$ cat src/rtl/dunit_dump_tx_pkg.sv
// Shared debug-unit definitions: frame start byte, dump FSM encoding, source select.
// Latency: n/a (types and constants only).
// Backpressure: n/a.
// The RX command decoder and host tooling import this so that both ends agree on framing.
package dunit_dump_tx_pkg;

   // First byte of every dump frame. Host tooling resynchronises on it.
   localparam logic [7:0] DUMP_HDR_BYTE = 8'hA5;

   typedef enum logic [2:0] {
      ST_IDLE    = 3'd0,
      ST_HDR     = 3'd1,
      ST_WAIT_RD = 3'd2,
      ST_SEND    = 3'd3,
      ST_NEXT    = 3'd4,
      ST_CKSUM   = 3'd5,
      ST_DONE    = 3'd6
   } dump_state_t;

   // Selects which array o_addr indexes while dumping.
   typedef enum logic {
      SRC_REG = 1'b0,
      SRC_MEM = 1'b1
   } dump_src_t;

endpackage

$ cat src/rtl/dunit_dump_tx_if.sv
// Debug read bus plus UART TX FIFO write port, as seen by the dump unit.
// Latency: n/a (wires only).
// Backpressure: i_tx_full gates o_tx_wr in the same cycle.
// master: dump unit (drives address, FIFO data and strobe).
// slave : register file / data memory / TX FIFO side.
interface dunit_dump_tx_if #(
   parameter int NB_REG  = 32,
   parameter int NB_ADDR = 32
);
   logic [7:0]         o_tx_data;
   logic               o_tx_wr;
   logic               i_tx_full;
   logic [NB_ADDR-1:0] o_addr;
   logic [NB_REG-1:0]  i_reg_data;
   logic [NB_REG-1:0]  i_mem_data;

   modport master (
      output o_tx_data, o_tx_wr, o_addr,
      input  i_tx_full, i_reg_data, i_mem_data
   );

   modport slave (
      input  o_tx_data, o_tx_wr, o_addr,
      output i_tx_full, i_reg_data, i_mem_data
   );
endinterface

$ cat src/rtl/dunit_word_serializer.sv
// Splits one latched word into bytes, LSB first, and keeps a running XOR of the bytes sent.
// Latency: byte 0 is on o_byte the cycle after i_load; one byte per cycle in which i_send & !i_full.
// Backpressure: i_full freezes the shift register, byte index and checksum.
// Ports: i_clear zeroes the checksum, i_load captures i_word, o_last marks the final byte being written.
module dunit_word_serializer #(
   parameter int NB_REG = 32
) (
   input  logic              i_clk,
   input  logic              i_reset,
   input  logic              i_clear,
   input  logic              i_load,
   input  logic [NB_REG-1:0] i_word,
   input  logic              i_send,
   input  logic              i_full,
   output logic [7:0]        o_byte,
   output logic              o_last,
   output logic [7:0]        o_cksum
);
   localparam int NB_BYTES = NB_REG / 8;
   localparam int BIW      = (NB_BYTES > 1) ? $clog2(NB_BYTES) : 1;

   logic [NB_REG-1:0] shreg;
   logic [BIW-1:0]    byte_idx;
   logic              fire;

   // A byte leaves only when the FIFO can take it, so this is also the write strobe.
   assign fire   = i_send & ~i_full;
   assign o_byte = shreg[7:0];
   assign o_last = fire && (byte_idx == BIW'(NB_BYTES - 1));

   always_ff @(posedge i_clk or negedge i_reset) begin
      if (!i_reset) begin
         shreg    <= '0;
         byte_idx <= '0;
         o_cksum  <= '0;
      end else begin
         if (i_clear)
            o_cksum <= '0;
         else if (fire)
            o_cksum <= o_cksum ^ shreg[7:0];

         if (i_load) begin
            shreg    <= i_word;
            byte_idx <= '0;
         end else if (fire) begin
            shreg    <= shreg >> 8;
            byte_idx <= o_last ? '0 : byte_idx + BIW'(1);
         end
      end
   end
endmodule

$ cat src/rtl/dunit_dump_tx.sv
// Dumps the register file and then the first N_MEM_WORDS data-memory words into the UART TX FIFO.
// Frame: HDR_BYTE, the words LSB first, then an XOR checksum of the word bytes.
// Latency: o_done 1 + N_REGS*6 + N_MEM_WORDS*(6+RD_LAT) + 2 cycles after i_start when the FIFO never fills.
// Backpressure: i_tx_full holds the FSM, data and counters; o_tx_wr is never raised while full.
// Ports: i_clk/i_reset (async, active low), i_start (one-cycle pulse, ignored while busy),
//        bus (master: read address, read data, FIFO write port), o_busy, o_done (one-cycle pulse).
module dunit_dump_tx
   import dunit_dump_tx_pkg::*;
#(
   parameter int         NB_REG      = 32,
   parameter int         N_REGS      = 32,
   parameter int         N_MEM_WORDS = 32,
   parameter int         NB_ADDR     = 32,
   parameter int         RD_LAT      = 1,
   parameter logic [7:0] HDR_BYTE    = DUMP_HDR_BYTE
) (
   input  logic                  i_clk,
   input  logic                  i_reset,
   input  logic                  i_start,
   dunit_dump_tx_if.master       bus,
   output logic                  o_busy,
   output logic                  o_done
);
   localparam int WCW = $clog2(RD_LAT + 2);

   dump_state_t        state, state_nxt;
   dump_src_t          src, src_nxt;
   logic [NB_ADDR-1:0] addr_nxt;
   logic [WCW-1:0]     wcnt, wcnt_nxt;
   logic               rd_ready;
   logic               ser_clear, ser_load, ser_send, ser_last;
   logic [7:0]         ser_byte, ser_cksum;

   // Register reads are combinational; memory reads settle RD_LAT cycles after o_addr moved.
   // wcnt restarts at 0 on every address change, so RD_LAT=0 latches in the first WAIT_RD cycle.
   assign rd_ready = (src == SRC_REG) ? (wcnt == '0) : (wcnt == WCW'(RD_LAT));

   dunit_word_serializer #(.NB_REG(NB_REG)) u_ser (
      .i_clk   (i_clk),
      .i_reset (i_reset),
      .i_clear (ser_clear),
      .i_load  (ser_load),
      .i_word  ((src == SRC_REG) ? bus.i_reg_data : bus.i_mem_data),
      .i_send  (ser_send),
      .i_full  (bus.i_tx_full),
      .o_byte  (ser_byte),
      .o_last  (ser_last),
      .o_cksum (ser_cksum)
   );

   always_ff @(posedge i_clk or negedge i_reset) begin
      if (!i_reset) begin
         state      <= ST_IDLE;
         src        <= SRC_REG;
         bus.o_addr <= '0;
         wcnt       <= '0;
      end else begin
         state      <= state_nxt;
         src        <= src_nxt;
         bus.o_addr <= addr_nxt;
         wcnt       <= wcnt_nxt;
      end
   end

   always_comb begin
      state_nxt     = state;
      src_nxt       = src;
      addr_nxt      = bus.o_addr;
      wcnt_nxt      = wcnt;
      ser_clear     = 1'b0;
      ser_load      = 1'b0;
      ser_send      = 1'b0;
      bus.o_tx_wr   = 1'b0;
      bus.o_tx_data = '0;
      o_busy        = 1'b1;
      o_done        = 1'b0;

      case (state)
         ST_IDLE: begin
            o_busy = 1'b0;
            if (i_start) begin
               state_nxt = ST_HDR;
               src_nxt   = SRC_REG;
               addr_nxt  = '0;
               ser_clear = 1'b1;
            end
         end
         ST_HDR: begin
            bus.o_tx_data = HDR_BYTE;
            if (!bus.i_tx_full) begin
               bus.o_tx_wr = 1'b1;
               wcnt_nxt    = '0;
               state_nxt   = ST_WAIT_RD;
            end
         end
         ST_WAIT_RD: begin
            if (rd_ready) begin
               ser_load  = 1'b1;
               state_nxt = ST_SEND;
            end else begin
               wcnt_nxt = wcnt + WCW'(1);
            end
         end
         ST_SEND: begin
            ser_send      = 1'b1;
            bus.o_tx_data = ser_byte;
            bus.o_tx_wr   = ~bus.i_tx_full;
            if (ser_last)
               state_nxt = ST_NEXT;
         end
         ST_NEXT: begin
            wcnt_nxt = '0;
            if (src == SRC_REG && bus.o_addr == NB_ADDR'(N_REGS - 1)) begin
               if (N_MEM_WORDS == 0) begin
                  state_nxt = ST_CKSUM;
               end else begin
                  src_nxt   = SRC_MEM;
                  addr_nxt  = '0;
                  state_nxt = ST_WAIT_RD;
               end
            end else if (src == SRC_MEM && bus.o_addr == NB_ADDR'(N_MEM_WORDS - 1)) begin
               state_nxt = ST_CKSUM;
            end else begin
               addr_nxt  = bus.o_addr + NB_ADDR'(1);
               state_nxt = ST_WAIT_RD;
            end
         end
         ST_CKSUM: begin
            bus.o_tx_data = ser_cksum;
            if (!bus.i_tx_full) begin
               bus.o_tx_wr = 1'b1;
               state_nxt   = ST_DONE;
            end
         end
         ST_DONE: begin
            // i_start is not looked at here, so a request in this cycle is dropped.
            o_busy    = 1'b0;
            o_done    = 1'b1;
            state_nxt = ST_IDLE;
         end
         default: state_nxt = ST_IDLE;
      endcase
   end
endmodule

$ cat src/flat_wrapper.sv
// flat-port wrapper written by rule: the top's interface ports become plain ports
module dunit_dump_tx_flat import dunit_dump_tx_pkg::*;
#(
   parameter int         NB_REG      = 32,
   parameter int         N_REGS      = 32,
   parameter int         N_MEM_WORDS = 32,
   parameter int         NB_ADDR     = 32,
   parameter int         RD_LAT      = 1,
   parameter logic [7:0] HDR_BYTE    = DUMP_HDR_BYTE
)
  (i_clk, i_reset, i_start, o_busy, o_done, bus_o_tx_data, bus_o_tx_wr, bus_o_addr, bus_i_tx_full, bus_i_reg_data, bus_i_mem_data);
  dunit_dump_tx_if #(.NB_REG(NB_REG), .NB_ADDR(NB_ADDR)) bus_i ();
  input  logic i_clk;
  input  logic i_reset;
  input  logic i_start;
  output logic o_busy;
  output logic o_done;
  output wire logic [$bits(bus_i.o_tx_data)-1:0] bus_o_tx_data;
  output wire logic [$bits(bus_i.o_tx_wr)-1:0] bus_o_tx_wr;
  output wire logic [$bits(bus_i.o_addr)-1:0] bus_o_addr;
  input wire logic [$bits(bus_i.i_tx_full)-1:0] bus_i_tx_full;
  input wire logic [$bits(bus_i.i_reg_data)-1:0] bus_i_reg_data;
  input wire logic [$bits(bus_i.i_mem_data)-1:0] bus_i_mem_data;
  assign bus_o_tx_data = bus_i.o_tx_data;
  assign bus_o_tx_wr = bus_i.o_tx_wr;
  assign bus_o_addr = bus_i.o_addr;
  assign bus_i.i_tx_full = bus_i_tx_full;
  assign bus_i.i_reg_data = bus_i_reg_data;
  assign bus_i.i_mem_data = bus_i_mem_data;
  dunit_dump_tx #(.NB_REG(NB_REG), .N_REGS(N_REGS), .N_MEM_WORDS(N_MEM_WORDS), .NB_ADDR(NB_ADDR), .RD_LAT(RD_LAT), .HDR_BYTE(HDR_BYTE)) u_core (.i_clk(i_clk), .i_reset(i_reset), .i_start(i_start), .bus(bus_i), .o_busy(o_busy), .o_done(o_done));
endmodule
$ cat config.mk
export PLATFORM = ihp-sg13g2
export DESIGN_NAME = dunit_dump_tx_flat
export DESIGN_NICKNAME = d
export VERILOG_FILES = /design/src/rtl/dunit_dump_tx_pkg.sv /design/src/rtl/dunit_dump_tx_if.sv /design/src/rtl/dunit_word_serializer.sv /design/src/rtl/dunit_dump_tx.sv /design/src/flat_wrapper.sv
export SDC_FILE = /design/constraint.sdc
export NUM_CORES = 1
export LEC_CHECK = 0
export ABC_CLOCK_PERIOD_IN_PS = 4300
export BUFFER_PORTS_ARGS = -buffer_cell sg13g2_buf_1
export CORE_UTILIZATION = 35
export DETAILED_ROUTE_END_ITERATION = 16
export SYNTH_ARGS = -nofsm -noshare
export SYNTH_HDL_FRONTEND = slang
export SYNTH_SLANG_ARGS = --single-unit
export TNS_END_PERCENT = 20
$ cat constraint.sdc
create_clock -name i_clk -period 4.3 [get_ports i_clk]
set_clock_uncertainty 0.15 [all_clocks]
set_input_delay 0.215 -clock i_clk [delete_from_list [all_inputs] [get_ports i_clk]]
set_output_delay 0.215 -clock i_clk [all_outputs]
set_load 0.02 [all_outputs]
### Word-level counts from Yosys, hierarchy flattened

Cells that the tools add are included.

| storage, ports and cells | value |
|---|---|
| memories | 0 |
| ROM bits | 0 |
| logic and storage cells | 83 |
| output and inout bits | 43 |
| bits in registers | 80 |
| bits in latches | 0 |
| RAM bits | 0 |
| input port bits | 68 |

| cells by class | value |
|---|---|
| shifts and indexed selects | 0 |
| reduce and logical (&&, ||, !) cells | 15 |
| divide/modulo/power cells | 0 |
| magnitude comparators | 0 |
| multiply operators | 0 |
| eq/ne operators | 17 |
| mux-type cells | 37 |
| add/subtract/negate cells | 3 |
| bitwise operators | 4 |

Operators with widths:

| operator | number |
|---|---|
| $mux W32 | 6 |
| $pmux W32 S2 | 1 |
| $add A32 B1 Y32 const B | 1 |
| $eq A32 B5 Y1 const B | 1 |
| $pmux W8 S3 | 1 |
| $mux W3 | 7 |
| $pmux W3 S6 | 1 |
| $mux W8 | 2 |
| $mux W1 | 11 |
| $mux W2 | 5 |
| $ne A2 B2 Y1 const B | 5 |
| $eq A3 B3 Y1 const B | 3 |
| $reduce_and A3 Y1 | 3 |
| $xor A8 B8 Y8 | 1 |
| $eq A3 B2 Y1 const B | 2 |
| $pmux W2 S3 | 1 |
| $reduce_bool A2 Y1 | 3 |
| $reduce_and A5 Y1 | 1 |
| $add A2 B1 Y2 const B | 2 |
| $ne A2 B1 Y1 const B | 2 |
| $pmux W1 S2 | 2 |
| $reduce_or A2 Y1 | 2 |
| $eq A3 B1 Y1 const B | 1 |
| $logic_and A1 B1 Y1 | 3 |
| 8 further kinds | 9 |

### Longest topological paths before layout

Gate-level depths: netlist (run 1).

| depth | value |
|---|---|
| depth in word-level cells | 7 |
| gate-level depth with buffers | 8 |
| mapped depth without buffers | 5 |

### By module

A second synthesis (run 1) with hierarchy kept.

| second synthesis, totals | value |
|---|---|
| cell total of the unflattened synthesis | 493 |
| area, all modules | 8,710.8 µm² |

By module, submodules not included:

| module | area each (µm²) | sequential area each (µm²) | times used | cells each |
|---|---|---|---|---|
| dunit_dump_tx | 4,953.2 | 1,861.6 | 1 | 327 |
| dunit_word_serializer | 3,757.6 | 2,057.5 | 1 | 166 |

### Least setup slack after synthesis (run 1)

Ideal clock, no wire load.

| path | value |
|---|---|
| path type | reg-to-reg |
| start point | reg, netlist name u_core.bus.o_addr[0] |
| end point | reg, netlist name u_core.bus.o_addr[31] |
| data required time | 4,028 ps |
| library setup time | 122 ps |
| path buffers | 2 |
| stages on the path, launching flop included | 8 |
| slack | 2,707 ps |
| data arrival time | 1,321 ps |
| cells stage by stage | dfrbpq_1 > buf_8 > nand4_1 > buf_2 > nor4_2 > nand4_1 > nor4_2 > mux2_1 |

| between the ends | value |
|---|---|
| word-level cells in the longest chain between the ends | 4 |

RTL lines:

| element | line | RTL |
|---|---|---|
| $add A32 B1 Y32 / $eq A32 B5 Y1 (equally long branches) | dunit_dump_tx.sv:124, dunit_dump_tx.sv:113, dunit_dump_tx.sv:121 |  |
| $mux W32, or another cell as far along | dunit_dump_tx.sv:121 | `end else if (src == SRC_MEM && bus.o_addr == NB_ADDR'(N_MEM_WORDS - 1)) begin` |
| $mux W32 / $ne A3 B2 Y1 (equally long branches) | - |  |
| $pmux W32 S2 / $reduce_and A3 Y1 (equally long branches) | - |  |

Parallel ways exist; a longest one is shown, timed or not. The select of a mux whose other input is x is not followed.
A chain may end at the register's enable or synchronous reset.

### Worst setup path after layout (run 1)

| path | value |
|---|---|
| start point | reg, netlist name u_core.bus.o_addr[0] |
| end point | reg, netlist name u_core.bus.o_addr[31] |

| between the ends | value |
|---|---|
| word-level cells in the longest chain between the ends | 4 |

RTL lines:

| element | line |
|---|---|
| $add A32 B1 Y32 / $eq A32 B5 Y1 (equally long branches) | dunit_dump_tx.sv:124, dunit_dump_tx.sv:113, dunit_dump_tx.sv:121 |
| $mux W32, or another cell as far along | dunit_dump_tx.sv:121 |
| $mux W32 / $ne A3 B2 Y1 (equally long branches) | - |
| $pmux W32 S2 / $reduce_and A3 Y1 (equally long branches) | - |

Parallel ways exist; a longest one is shown, timed or not. The select of a mux whose other input is x is not followed.

==> impl_summary.md, run 1 <==
Outcome
The flow ran to the end, but the final reports show violations. The checks that failed: max-fanout violations.

Floorplanning
The flow inserted 0 tap cells. The row count is 42. Measured along the y axis, the die boundary spans 196 um.

The floorplan step defined a die boundary enclosing 0.0383 mm^2. The core region is 0.0255 mm^2. For this configuration, the core starts out at a cell density of 0.355. The die width is slightly below 200 um. The I/O pin count is approximately 110.

Clock network
The cell sitting at the root of the clock tree is a buf_8. The clock passes through at most 2 buffers. The H-tree depth is 4. TritonCTS built the clock tree.

The number of setup buffers added after CTS is 0. For this design, the sink count on the clock tree is 80. The CTS buffer count is 17. At the later pin of the worst-skew pair, clock insertion delay measures 0.30 ns. The count of cells resized by post-cts repair is 0. Hold repair after CTS inserted 8 buffers. The clock-pin transition on the worst setup and hold timing paths is 0.03 ns.

Yosys
Counting flops and latches in the post-synthesis netlist gives 80. The average instance in the mapped netlist occupies between 15 and 20 um^2. Synthesis produced 569 cells.

The fraction of the mapped netlist area in compound gates is 0.0989. Counting every net in the synthesized netlist gives 637. The synthesized netlist occupies a cell area of roughly 0.009 mm^2. The simple-gate portion of the synthesized area is 0.296. The main combinational cell family by area after synthesis is simple AND/OR/NAND/NOR gates.

Of the total synthesized cell area, the portion taken by XOR and XNOR cells is 0.0177. The most used flip-flop cell after synthesis is dfrbpq_1. The unique cell type count in the Yosys netlist is 31. For this run, the number of Yosys warnings is 1.

The share of the Yosys chip area taken by registers is 0.434. The mux contribution to synthesized area is 0.0864.

STA
The maximum achievable frequency is 0.475 GHz. The count of final max-slew check failures came to 0. The transition time at the pin with the least slew margin is 0.563 ns. Final hold analysis gives a worst-case slack of roughly 0.02 ns. The number of hold violations in the final report is 0. The setup TNS is 0 ns. Of the available clock period, the critical path in the final layout requires 0.489. The max-fanout violation count is 1. The final critical delay including setup and external delays is about 2.1 ns.

The total setup violations reported at the end of the flow is 0. The worst pin sits at a relative slew slack of 0.775. Setup repair after global routing left no endpoint under its margin.

Job
The max-cap check violation count is 0.

Power
The areal power density over the cells is 277 mW/mm^2. The analysis attributes to net switching a power of about 0.8 mW. The share of total power dissipated in combinational logic is 0.231. The switching part of the total is 0.265.

Of the total power, the clock network draws 0.270. The total power is 2.95 mW. The sequential share of power is 0.499.

The internal portion of total power is ~2.2 mW. Across the VDD grid, the largest voltage drop is 5.09 mV. The reported leakage power is 982 nW.

Routing
The post-detailed-routing wire length is 19800 um. After detailed routing, the average wire length per cell comes to ~28 um. Dividing the detail-routed via count by the number of cells gives roughly 6.4.

After detailed routing, the number of remaining DRC violations is 0. The number of detailed-routing iterations run before antenna repair is 4. The detail route stage leaves a number of antenna-violating nets equal to 0. The number of vias in the routed layout is 4565. The first routing iteration left approximately 270 violations.

Placed design
Routability-driven placement finished with a final weighted congestion of 0.542. The number of input and output port buffers inserted is 110. The HPWL after detailed placement is 15800 um. The cell area reported after detailed placement is 0.00976 mm^2.

Finish
The finished layout cell area is 0.0106 mm^2. Of the cells placed in the final design, the portion with a size suffix greater than 1 is 0.0435. The relative area change from synthesis to final layout is 17.8%. The total of fill cells in the finished design is 1561. For this run, the post-layout net count is 782. The repair_antennas step left the layout with diodes totalling 0.

The post-layout utilization of the core is 0.418.

Min path
The class of the tightest hold or removal check is primary input to flip-flop. The startpoint of the tightest hold check path is bus_i_reg_data[26]. For hold timing, the worst endpoint is u_core.u_ser.shreg[26].

The cell depth of the worst min-delay path is 4.

Setup path
The endpoint identified for the worst register-to-register timing path is u_core.bus.o_addr[31]. The beginning of the worst register-to-register path is u_core.bus.o_addr[0]. The path type of the worst setup path is flip-flop to flip-flop. The worst register-to-register path has a depth of 5. STA classifies the critical path startpoint as a flip-flop.

The kind of end point of the critical path is a flip-flop. For the worst setup path, the data arrival time is 2.13 ns. The endpoint required time on the critical path is 4.33 ns. In this run the worst path has a maximum fanout of 8. The register-to-register path setup slack is 2.20 ns.

Global routing
The largest net degree at the start of global routing is 17. The first-pass GRT wire length is 31300 um. The residual overflow from global routing is 0. The initial antenna violation count is 0. The number of global-route vias before repair is 4674.

In the global route stage, overall resource usage came out at 0.0698.
==> synthesized netlist by cell type (2+ instances only) <==
cell type	instances	area, um^2
nor3_1	9	81.6
and2_1	24	218
nor4_1	14	152
buf_8	6	142
a21oi_1	14	127
o21ai_1	27	245
nand3_1	28	254
nor3_2	4	65.3
nor2b_1	21	191
a221oi_1	10	145
buf_1	36	261
nand4_1	16	174
and3_1	3	38.1
a21o_1	4	50.8
dfrbpq_1	80	3920
nand3b_1	3	38.1
a22oi_1	30	325
nand2_1	76	552
nor4_2	9	196
inv_1	18	98.0
mux2_1	43	780
or4_1	7	102
nand2b_1	9	81.6
nor2_1	38	276
xor2_1	10	145
buf_4	2	29.0
buf_2	8	72.6
or3_1	9	114
and4_1	9	131
==> per-stage QoR <==
step	setup slack [ns]	cells
3_5_place_dp	2.25	687
2_1_floorplan	2.71	569
5_1_grt	2.10	712
4_1_cts	2.24	712
6_report	2.20	712
3_3_place_gp	2.31	687
==> how the worst max path moves through the flow <==
stage                                        to  cells after the start                 start  slack [ns]
after CTS                 u_core.bus.o_addr[31]                      5  u_core.bus.o_addr[0]        2.24
after detailed placement  u_core.bus.o_addr[31]                      5  u_core.bus.o_addr[0]        2.25
after floorplan           u_core.bus.o_addr[31]                      7  u_core.bus.o_addr[0]        2.71
after global placement    u_core.bus.o_addr[31]                      5  u_core.bus.o_addr[0]        2.31
after global routing      u_core.bus.o_addr[31]                      5  u_core.bus.o_addr[0]        2.10
final                     u_core.bus.o_addr[31]                      5  u_core.bus.o_addr[0]        2.20
==> critical path, cell delays in order (launching register included) <==
cell and delay, ns:
dfrbpq_1 0.25, nand4_1 0.51, nor4_2 0.42, nand4_1 0.29, nor4_2 0.18, mux2_1 0.20
==> power groups by stage <==
| stage | clock network, mW | logic, mW | registers (mW) |
|---|---|---|---|
| floorplan | 0 | 0.488 | 1.46 |
| global placement | 0 | 0.665 | 1.47 |
| detailed placement | 0 | 0.679 | 1.48 |
| CTS | 0.805 | 0.689 | 1.47 |
| global route | 0.834 | 0.769 | 1.49 |
| finish | 0.796 | 0.683 | 1.47 |
==> cell usage in the layout, fill, tap and decap left out <==
| cell | Yosys | routed |
|---|---|---|
| buf_1 | 36 | 170 |
| dfrbpq_1 | 80 | 80 |
| nand2_1 | 76 | 76 |
| mux2_1 | 43 | 43 |
| nor2_1 | 38 | 38 |
| a22oi_1 | 30 | 30 |
| nand3_1 | 28 | 28 |
| o21ai_1 | 27 | 27 |
| and2_1 | 24 | 24 |
| nor2b_1 | 21 | 21 |
| inv_1 | 18 | 18 |
| nand4_1 | 16 | 16 |
| buf_16 | 0 | 16 |
| a21oi_1 | 14 | 14 |
| nor4_1 | 14 | 14 |
| xor2_1 | 10 | 10 |
| a221oi_1 | 10 | 10 |
| nand2b_1 | 9 | 9 |
| or3_1 | 9 | 9 |
| nor4_2 | 9 | 9 |
| nor3_1 | 9 | 9 |
| and4_1 | 9 | 9 |
| dlygate4sd3_1 | 0 | 8 |
| or4_1 | 7 | 7 |
| a21o_1 | 4 | 4 |
| nor3_2 | 4 | 4 |
| nand3b_1 | 3 | 3 |
| and3_1 | 3 | 3 |
| nor2_2 | 1 | 1 |
| xnor2_1 | 1 | 1 |
| buf_8 | 6 | 1 |
==> state kept, by name, indices dropped and copies added (netlist names) <==
signal and count:
u_core.wcnt 2, u_core.bus.o_addr 32, u_core.state 3, u_core.src 1, u_core.u_ser.o_cksum 8, u_core.u_ser.byte_idx 2
u_core.u_ser.shreg 32
==> metal layers <==
metal / global-route usage / vias up / share of wire / wire length (um)
Metal1: - / 2366 / - / -
Metal2: 0.190 / 2092 / 0.57 / 11200
Metal3: 0.0991 / 107 / 0.40 / 7980
Metal4: 0.000232 / 0 / 0.030 / 596
Metal5: 0 / - / 0 / 0
==> cell families after synthesis <==
family	after synthesis
flops	80
compound gates	85
buf+inv	70
xor+xnor	11
simple gates	280
mux	43
==> layout make-up <==
cell class,count,area (um^2),area share
multi-input cells,419,4510,0.424
flip-flops and latches,80,3920,0.368
repair buffers,178,1360,0.128
clock buffers,17,749,0.0704
inverters,18,98.0,0.00921
Note: power is estimated with default switching activity, not from simulation.
==> inputs of run 2 (changes only) <==
--- a/config.mk
+++ b/config.mk
@@ -5,7 +5,8 @@
 export SDC_FILE = /design/constraint.sdc
 export NUM_CORES = 1
 export LEC_CHECK = 0
-export ABC_CLOCK_PERIOD_IN_PS = 4300
+export ABC_AREA = 1
+export ABC_CLOCK_PERIOD_IN_PS = 2100
 export BUFFER_PORTS_ARGS = -buffer_cell sg13g2_buf_1
 export CORE_UTILIZATION = 35
 export DETAILED_ROUTE_END_ITERATION = 16
==> constraint.sdc (replaced) <==
create_clock -name i_clk -period 2.1 [get_ports i_clk]
set_clock_uncertainty 0.15 [all_clocks]
set_input_delay 0.105 -clock i_clk [delete_from_list [all_inputs] [get_ports i_clk]]
set_output_delay 0.105 -clock i_clk [all_outputs]
set_load 0.02 [all_outputs]
==> impl_summary.md, run 2 <==
Outcome
The flow ran to the end, but the final reports show violations. The checks that failed: max-fanout violations.

Routing
The sum of routed wire segments on Metal2 is 9620 um (-14%). The detailed-route vias per instance is 6.00 (-6.4%). The number of detailed-routing iterations run before antenna repair came to 5 (+1). The final antenna-violating net count is 0 (unchanged). The Metal3 routed wirelength was 8480 um (+6.2%). The violation count after the first detailed-routing iteration is 339 (+27%). The number of vias in the routed layout is 4575 (+0.22%).

The number of DRC violations after detailed routing came to 0 (unchanged). The post-detailed-routing wire length is 19000 um (-3.6%). The average wire per cell in the routed design came to 25.0 um (-10%).

The routed length on Metal4 is 948 um (+59%).

Finish
The net total in the final layout is 832 (+6.4%). The post-layout utilization of the core is 0.497 (+0.0793). The most common cell after layout, fill and taps aside is buf_1.

The area growth from synthesis to layout is 37.1%. Leaving out fill and tap cells, the most frequent cells in the layout are 167 x buf_1, 91 x o21ai_1, 87 x nand2_1. The finished layout cell area is 0.0106 mm^2 (-0.43%). The layout cell share with drive strength beyond 1 is 0.0472 (+0.00370). In the final layout, the registers with the most flip-flops are u_core.bus.o_addr: 32 flops, u_core.u_ser.shreg: 32 flops, u_core.u_ser.o_cksum: 8 flops. The number of antenna diodes came to 0 (unchanged).

Power
The total power was 6.65 mW (+130%). The internal portion of total power is 4.76 mW (+120%). The switching part of the total is 0.285 (+0.0199). The reported leakage power is 738 nW (-25%).

The proportion of power drawn by combinational gates came to 0.277 (+0.046). The sequential share of power is 0.478 (-0.021). The areal power density over the cells is 628 mW/mm^2 (+130%).

The relative contribution of the clock network to total power is 0.245 (-0.025). The peak ir drop on the vdd network was 5.16 mV (+1.5%). The total net switching power is 1.90 mW (+140%).

Setup path
STA classifies the critical path startpoint as a flip-flop. The path type of the worst setup path is flip-flop to flip-flop. The register-to-register path setup slack is 0.14 ns (-2.06 ns). The endpoint required time on the critical path was 2.12 ns (-2.21 ns).

The kind of end point of the critical path is a flip-flop. The data arrival time at the worst-slack endpoint is 1.98 ns (-0.15 ns). The maximum net fanout on the critical path came to 5 (-3).

Global routing
The residual overflow from global routing is 0 (unchanged). The first-pass GRT wire length is 29700 um (-5.2%). The number of global-route vias before repair is 4559 (-2.5%).

The Metal3 usage was 0.120 (+0.0212). The highest-utilization routing layer at the global route stage is Metal2. The global-route usage over all layers came to 0.0757 (+0.00595). The Metal4 track demand over resource is 0.00412 (+0.00389).

The largest net degree at the start of global routing came to 17 (unchanged). The initial antenna violation count is 0 (unchanged). The global-route track usage on Metal2 is 0.186 (-0.00475).

Yosys
The unique cell type count in the Yosys netlist is 25 (-19%). The fraction of the mapped netlist area in compound gates is 0.174 (+0.0752). The area share of xor/xnor cells in the synthesized design was 0.00376 (-0.0139).

The synthesis-stage register bit count was 80 (unchanged). Ranked by total cell area, the synthesized netlist is headed by dfrbpq_1 51%, o21ai_1 11%, nand2_1 8.2%, inv_1 4.4%, a22oi_1 3.8%. The gate count of the mapped netlist is 535 (-6.0%). The simple-gate portion of the synthesized area came to 0.243 (-0.0529). The main combinational cell family by area after synthesis is simple AND/OR/NAND/NOR gates. The library cell with the highest instance count after synthesis is o21ai_1.

The number of warnings reported in the yosys synthesis log is 1 (unchanged). The most used flip-flop cell after synthesis is dfrbpq_1. The portion of the post-synthesis area used by sequential elements is 0.507 (+0.0732).

The mux contribution to synthesized area was 0 (-0.0864). The combined area of all synthesized cells is 0.00773 mm^2 (-14%). The net count after synthesis is 603 (-5.3%).

By count the netlist is led by 91 x o21ai_1, 87 x nand2_1, 80 x dfrbpq_1. The largest area contributor in the netlist is dfrbpq_1. The mean instance size in the synthesized netlist is 14.4 um^2 (-9.0%). The area share of the largest cell type after synthesis is 0.507 (+0.0732).

Clock network
The clock tree from TritonCTS is built. The buffer depth of the longest clock path was 2 (unchanged). The H-tree depth came to 4 (unchanged).

The clock-pin transition on the worst setup and hold timing paths is 0.03 ns (about the same). The clock net sink count is 80 (unchanged). The CTS buffer count is 17 (unchanged). The clock root buffer master is buf_8.

The clock latency of the later-clocked register in the worst-skew pair is 0.29 ns (about the same).

Floorplanning
The initial core utilization was 0.363 (+0.00792). The die width is 184 um (-6.2%). The row count came to 38 (-9.5%).

The area of the die is 0.0337 mm^2 (-12%). The core area is 0.0213 mm^2 (-16%). The die span in y is 184 um (-6.2%). The count of inserted tapcells came to 0 (unchanged). The I/O pin count is 111 (unchanged).

STA
The tightest slew margin relative to the limit came to 0.895 (+0.119). The final clock period utilization by the worst path was 0.934 (+0.445). The post-route worst hold slack is 0.00602 ns (-0.0145 ns). The count of final max-slew check failures is 0 (unchanged).

The setup TNS is 0 ns (unchanged). The maximum achievable frequency is 0.510 GHz (+7.3%). The number of hold violations in the final report is 0 (unchanged).

The max-fanout violation count was 1 (unchanged). The final critical delay including setup and external delays is 1.96 ns (-0.143 ns). The total setup violations reported at the end of the flow is 0 (unchanged). The transition time at the pin with the least slew margin is 0.264 ns (-0.299 ns).

Placed design
The cell area reported after detailed placement is 0.00870 mm^2 (-11%). The number of input and output port buffers inserted is 110 (unchanged). The routability congestion estimate is 0.573 (+5.9%).

The HPWL after detailed placement was 14500 um (-8.5%).

Job
The max-cap check violation count is 0 (unchanged).

Min path
In this run the worst hold path is classified as primary input to flip-flop.
[run 2: cell type report]
cell class | instances | area, um^2
fill | 1243 | 10700
inverter | 62 | 337
multi-input combinational | 367 | 3260
clock buffer | 17 | 749
sequential | 80 | 3930
timing repair buffer | 236 | 2320
[run 2: final timing paths]
| path | start | to | cells past startpoint |
|---|---|---|---|
| max | u_core.bus.o_addr[0] | u_core.bus.o_addr[31] | 13 |
| min | bus_i_mem_data[9] | u_core.u_ser.shreg[9] | 5 |
| max reg2reg | u_core.bus.o_addr[0] | u_core.bus.o_addr[31] | 13 |
| min reg2reg | u_core.u_ser.o_cksum[3] | u_core.u_ser.o_cksum[3] | 1 |
| max in group asynchronous | i_reset | u_core.bus.o_addr[25] | 4 |
| min in group asynchronous | i_reset | u_core.u_ser.shreg[9] | 2 |
[run 2: critical path, cell delays in order (launching register included)]
cell      delay (ns)
dfrbpq_1        0.20
nand2_2         0.07
nor2_2          0.09
nand2_2         0.08
nor2b_2         0.10
nand3_1         0.14
nor3_2          0.13
nand3_1         0.19
nor3_2          0.17
nand3_1         0.18
nor3_2          0.16
nand2_2         0.07
nand2b_2        0.03
nor2b_2         0.09
[run 2: through the flow]
step                std cells  setup slack [ns]
global route              762           -0.0274
floorplan                 535             0.260
finish                    762             0.139
CTS                       754             0.169
detailed placement        671             0.189
global placement          671             0.265
[run 2: kinds of logic (layout without fill, tap and decap cells)]
| group | after synthesis | after routing |
|---|---|---|
| xor+xnor | 2 | 2 |
| buf+inv | 88 | 315 |
| flops | 80 | 80 |
| compound gates | 143 | 143 |
| simple gates | 222 | 222 |
[run 2: per-layer routing]
metal	vias to the layer above	share of wire
Metal5	-	0.00016
Metal4	4	0.050
Metal3	196	0.44
Metal2	2060	0.51
Metal1	2315	-
[run 2: power groups by stage]
stage	clock, mW	sequential [mW]	combinational, mW
finish	1.63	3.18	1.84
floorplan	0	3.17	1.05
global route	1.70	3.24	2.06
global placement	0	3.17	1.60
CTS	1.65	3.18	1.84
detailed placement	0	3.20	1.64
[run 2: timing repair]
item | CTS | global route
resized for setup | 0 | 5
setup buffers | 0 | 8
hold buffers | 66 | 0
endpoints found under the hold margin | 37 | 0
endpoints found under the setup margin | 0 | 2
==> inputs of run 3 (changes only) <==
--- a/config.mk
+++ b/config.mk
@@ -10,6 +10,7 @@
 export BUFFER_PORTS_ARGS = -buffer_cell sg13g2_buf_1
 export CORE_UTILIZATION = 35
 export DETAILED_ROUTE_END_ITERATION = 16
+export HOLD_SLACK_MARGIN = 0.02
 export SYNTH_ARGS = -nofsm -noshare
 export SYNTH_HDL_FRONTEND = slang
 export SYNTH_SLANG_ARGS = --single-unit
==> impl_summary.md, run 3 (synthesis results as in run 2) <==
STA
The count of final max-slew check failures came to 0 (unchanged). The final critical delay including setup and external delays came to 1.97 ns (+0.00629 ns). The setup TNS is 0 ns (unchanged). The final clock period utilization by the worst path is 0.937 (+0.00299).

The maximum achievable frequency is 0.508 GHz (-0.32%). The total setup violations reported at the end of the flow is 0 (unchanged). The number of hold violations in the final report came to 0 (unchanged). The transition time at the pin with the least slew margin is 0.257 ns (-0.00661 ns). The setup slack of the critical path after layout is 0.133 ns (-0.00628 ns). The tightest slew margin relative to the limit came to 0.897 (+0.00263).

The max-fanout violation count came to 1 (unchanged).

Setup path
The category of the worst setup path launch point is a flip-flop. The worst path buffer plus inverter count came to 1 (+1). The maximum net fanout on the critical path is 5 (unchanged). The endpoint required time on the critical path is 2.12 ns (about the same). On the critical path the largest part of the delay comes from simple AND/OR/NAND/NOR gates. The kind of end point of the critical path is a flip-flop. The critical path goes through nand2_2 > nor2_2 > nand2_2 > nor2b_2 > buf_1 > nand4_1 > nor2_1 > nand2_1 > nor2b_1 > nand2_1 > nor2b_1 > nand2_1 > nor2_1 > nand2b_1 > xnor2_1 > nor2_1. The critical path is of the flip-flop to flip-flop type. The cell at the slowest stage of the critical path is dfrbpq_1.

The delay of the slowest cell on the worst path is 0.20 ns (about the same). The data arrival time at the worst-slack endpoint was 1.99 ns (about the same).

Outcome
The checks that failed: max-fanout violations. The run finished, with violations left.

Finish
The number of antenna diodes is 0 (unchanged). The layout cell share with drive strength beyond 1 is 0.0472 (-0.0000619). The top cell types in the final layout, fill and taps aside, are 167 x buf_1, 91 x o21ai_1, 87 x nand2_1. The library cell used most frequently in the layout, excluding fill and tap cells, is buf_1. The largest registers in the layout are u_core.bus.o_addr: 32 flops, u_core.u_ser.shreg: 32 flops, u_core.u_ser.o_cksum: 8 flops.

From synthesis to final layout, the design area changed by 37.3%. The finished layout cell area is 0.0106 mm^2 (+0.15%). The net total in the final layout came to 833 (+0.12%).

Clock network
The clock net sink count is 80 (unchanged). The H-tree depth was 4 (unchanged). The clock latency of the later-clocked register in the worst-skew pair is 0.29 ns (about the same). The CTS buffer count is 17 (unchanged). Clock tree synthesis selected as its root buffer the cell buf_8. TritonCTS built the clock tree. The clock-pin transition on the worst setup and hold timing paths is 0.03 ns (about the same). The buffer depth of the longest clock path was 2 (unchanged).

Power
The areal power density over the cells is 627 mW/mm^2 (-0.12%). The proportion of power drawn by combinational gates is 0.278 (about the same). The switching part of the total is 0.284 (-0.000496). The total net switching power was 1.89 mW (-0.14%).

The internal portion of total power was 4.76 mW (about the same). The reported leakage power came to 737 nW (-0.11%). The relative contribution of the clock network to total power was 0.244 (about the same). The peak ir drop on the vdd network was 5.16 mV (about the same). The sequential share of power is 0.479 (about the same).

Placed design
The post-placement worst setup slack was 0.189 ns (unchanged). The routability congestion estimate came to 0.573 (unchanged). The cell area reported after detailed placement is 0.00870 mm^2 (unchanged). The HPWL after detailed placement is 14500 um (unchanged).

The number of input and output port buffers inserted came to 110 (unchanged).

Min path
In this run the worst hold path is classified as flip-flop to flip-flop.

Routing
The post-detailed-routing wire length is 19100 um (about the same). The number of detailed-routing iterations run before antenna repair was 5 (unchanged). The detailed-route vias per instance is 5.97 (-0.55%). The number of DRC violations after detailed routing is 0 (unchanged). The violation count after the first detailed-routing iteration is 315 (-7.1%).

The average wire per cell in the routed design is 25.0 um (about the same). The final antenna-violating net count was 0 (unchanged). The number of vias in the routed layout is 4556 (-0.42%).

Global routing
The number of global-route vias before repair was 4569 (+0.22%). The global-route usage over all layers is 0.0759 (+0.000146). The initial antenna violation count is 0 (unchanged). The largest net degree at the start of global routing is 17 (unchanged). The first-pass GRT wire length is 29700 um (+0.17%).

The residual overflow from global routing was 0 (unchanged).

Floorplanning
The core area was 0.0213 mm^2 (unchanged). The initial core utilization is 0.363 (unchanged). The area of the die was 0.0337 mm^2 (unchanged). The die width was 184 um (unchanged). The I/O pin count is 111 (unchanged). The count of inserted tapcells is 0 (unchanged). The row count is 38 (unchanged). The die span in y came to 184 um (unchanged).

Job
The max-cap check violation count is 0 (unchanged).
==> run 3: cell types whose count changed in the layout (fill, tap and decap cells not counted), sizes merged <==
| cell | change |
|---|---|
| dlygate4sd3 | +1 |
==> run 3: power by group through the flow <==
stage / combinational, mW / sequential [mW] / clock [mW]
after floorplan: 1.05 / 3.17 / 0
after global placement: 1.60 / 3.17 / 0
after detailed placement: 1.64 / 3.20 / 0
after CTS: 1.84 / 3.18 / 1.65
after global routing: 2.07 / 3.24 / 1.70
final: 1.85 / 3.19 / 1.62
==> run 3: area by class of cell <==
cell class | count | area (um^2)
timing repair buffer | 237 | 2340
sequential | 80 | 3930
fill | 1241 | 10700
multi-input combinational | 367 | 3260
clock buffer | 17 | 749
inverter | 62 | 337
==> run 3: per-layer routing <==
layer   GRT usage  routed length [um]  vias to the layer above
Metal5          0                   9                        -
Metal4    0.00412                 909                        3
Metal3      0.120                8510                      159
Metal2      0.186                9630                     2077
Metal1          -                   -                     2317
==> run 3: timing repair <==
item,in CTS,in global routing
setup buffers,0,8
setup endpoints to repair,0,2
hold buffers,67,0
resized for setup,0,5
endpoints found under the hold margin,38,0
==> run 3: path summary, 6_finish.rpt <==
| path | end | cells past startpoint | slack (ns) | start |
|---|---|---|---|---|
| setup / recovery | u_core.bus.o_addr[19] | 16 | 0.13 | u_core.bus.o_addr[0] |
| hold / removal | u_core.u_ser.o_cksum[3] | 1 | 0.14 | u_core.u_ser.o_cksum[3] |
| setup reg to reg | u_core.bus.o_addr[19] | 16 | 0.13 | u_core.bus.o_addr[0] |
| hold reg to reg | u_core.u_ser.o_cksum[3] | 1 | 0.14 | u_core.u_ser.o_cksum[3] |
| max in group asynchronous | u_core.bus.o_addr[17] | 4 | 0.91 | i_reset |
| min in group asynchronous | u_core.u_ser.shreg[9] | 2 | 0.32 | i_reset |
==> run 3: through the flow <==
stage,instances,utilization,hold WS (ns),power (mW)
floorplan,535,-,0.0520,4.22
global placement,671,0.408,0.124,4.77
detailed placement,671,0.408,0.132,4.84
CTS,755,0.495,0.142,6.68
global route,763,0.498,0.145,7.01
finish,763,0.498,0.141,6.65
==> run 3: worst register-to-register path: stages (launching register included) <==
cell	delay [ns]
dfrbpq_1	0.20
nand2_2	0.07
nor2_2	0.09
nand2_2	0.08
nor2b_2	0.10
buf_1	0.11
nand4_1	0.09
nor2_1	0.07
nand2_1	0.08
nor2b_1	0.09
nand2_1	0.10
nor2b_1	0.10
nand2_1	0.07
nor2_1	0.14
nand2b_1	0.13
xnor2_1	0.11
nor2_1	0.05
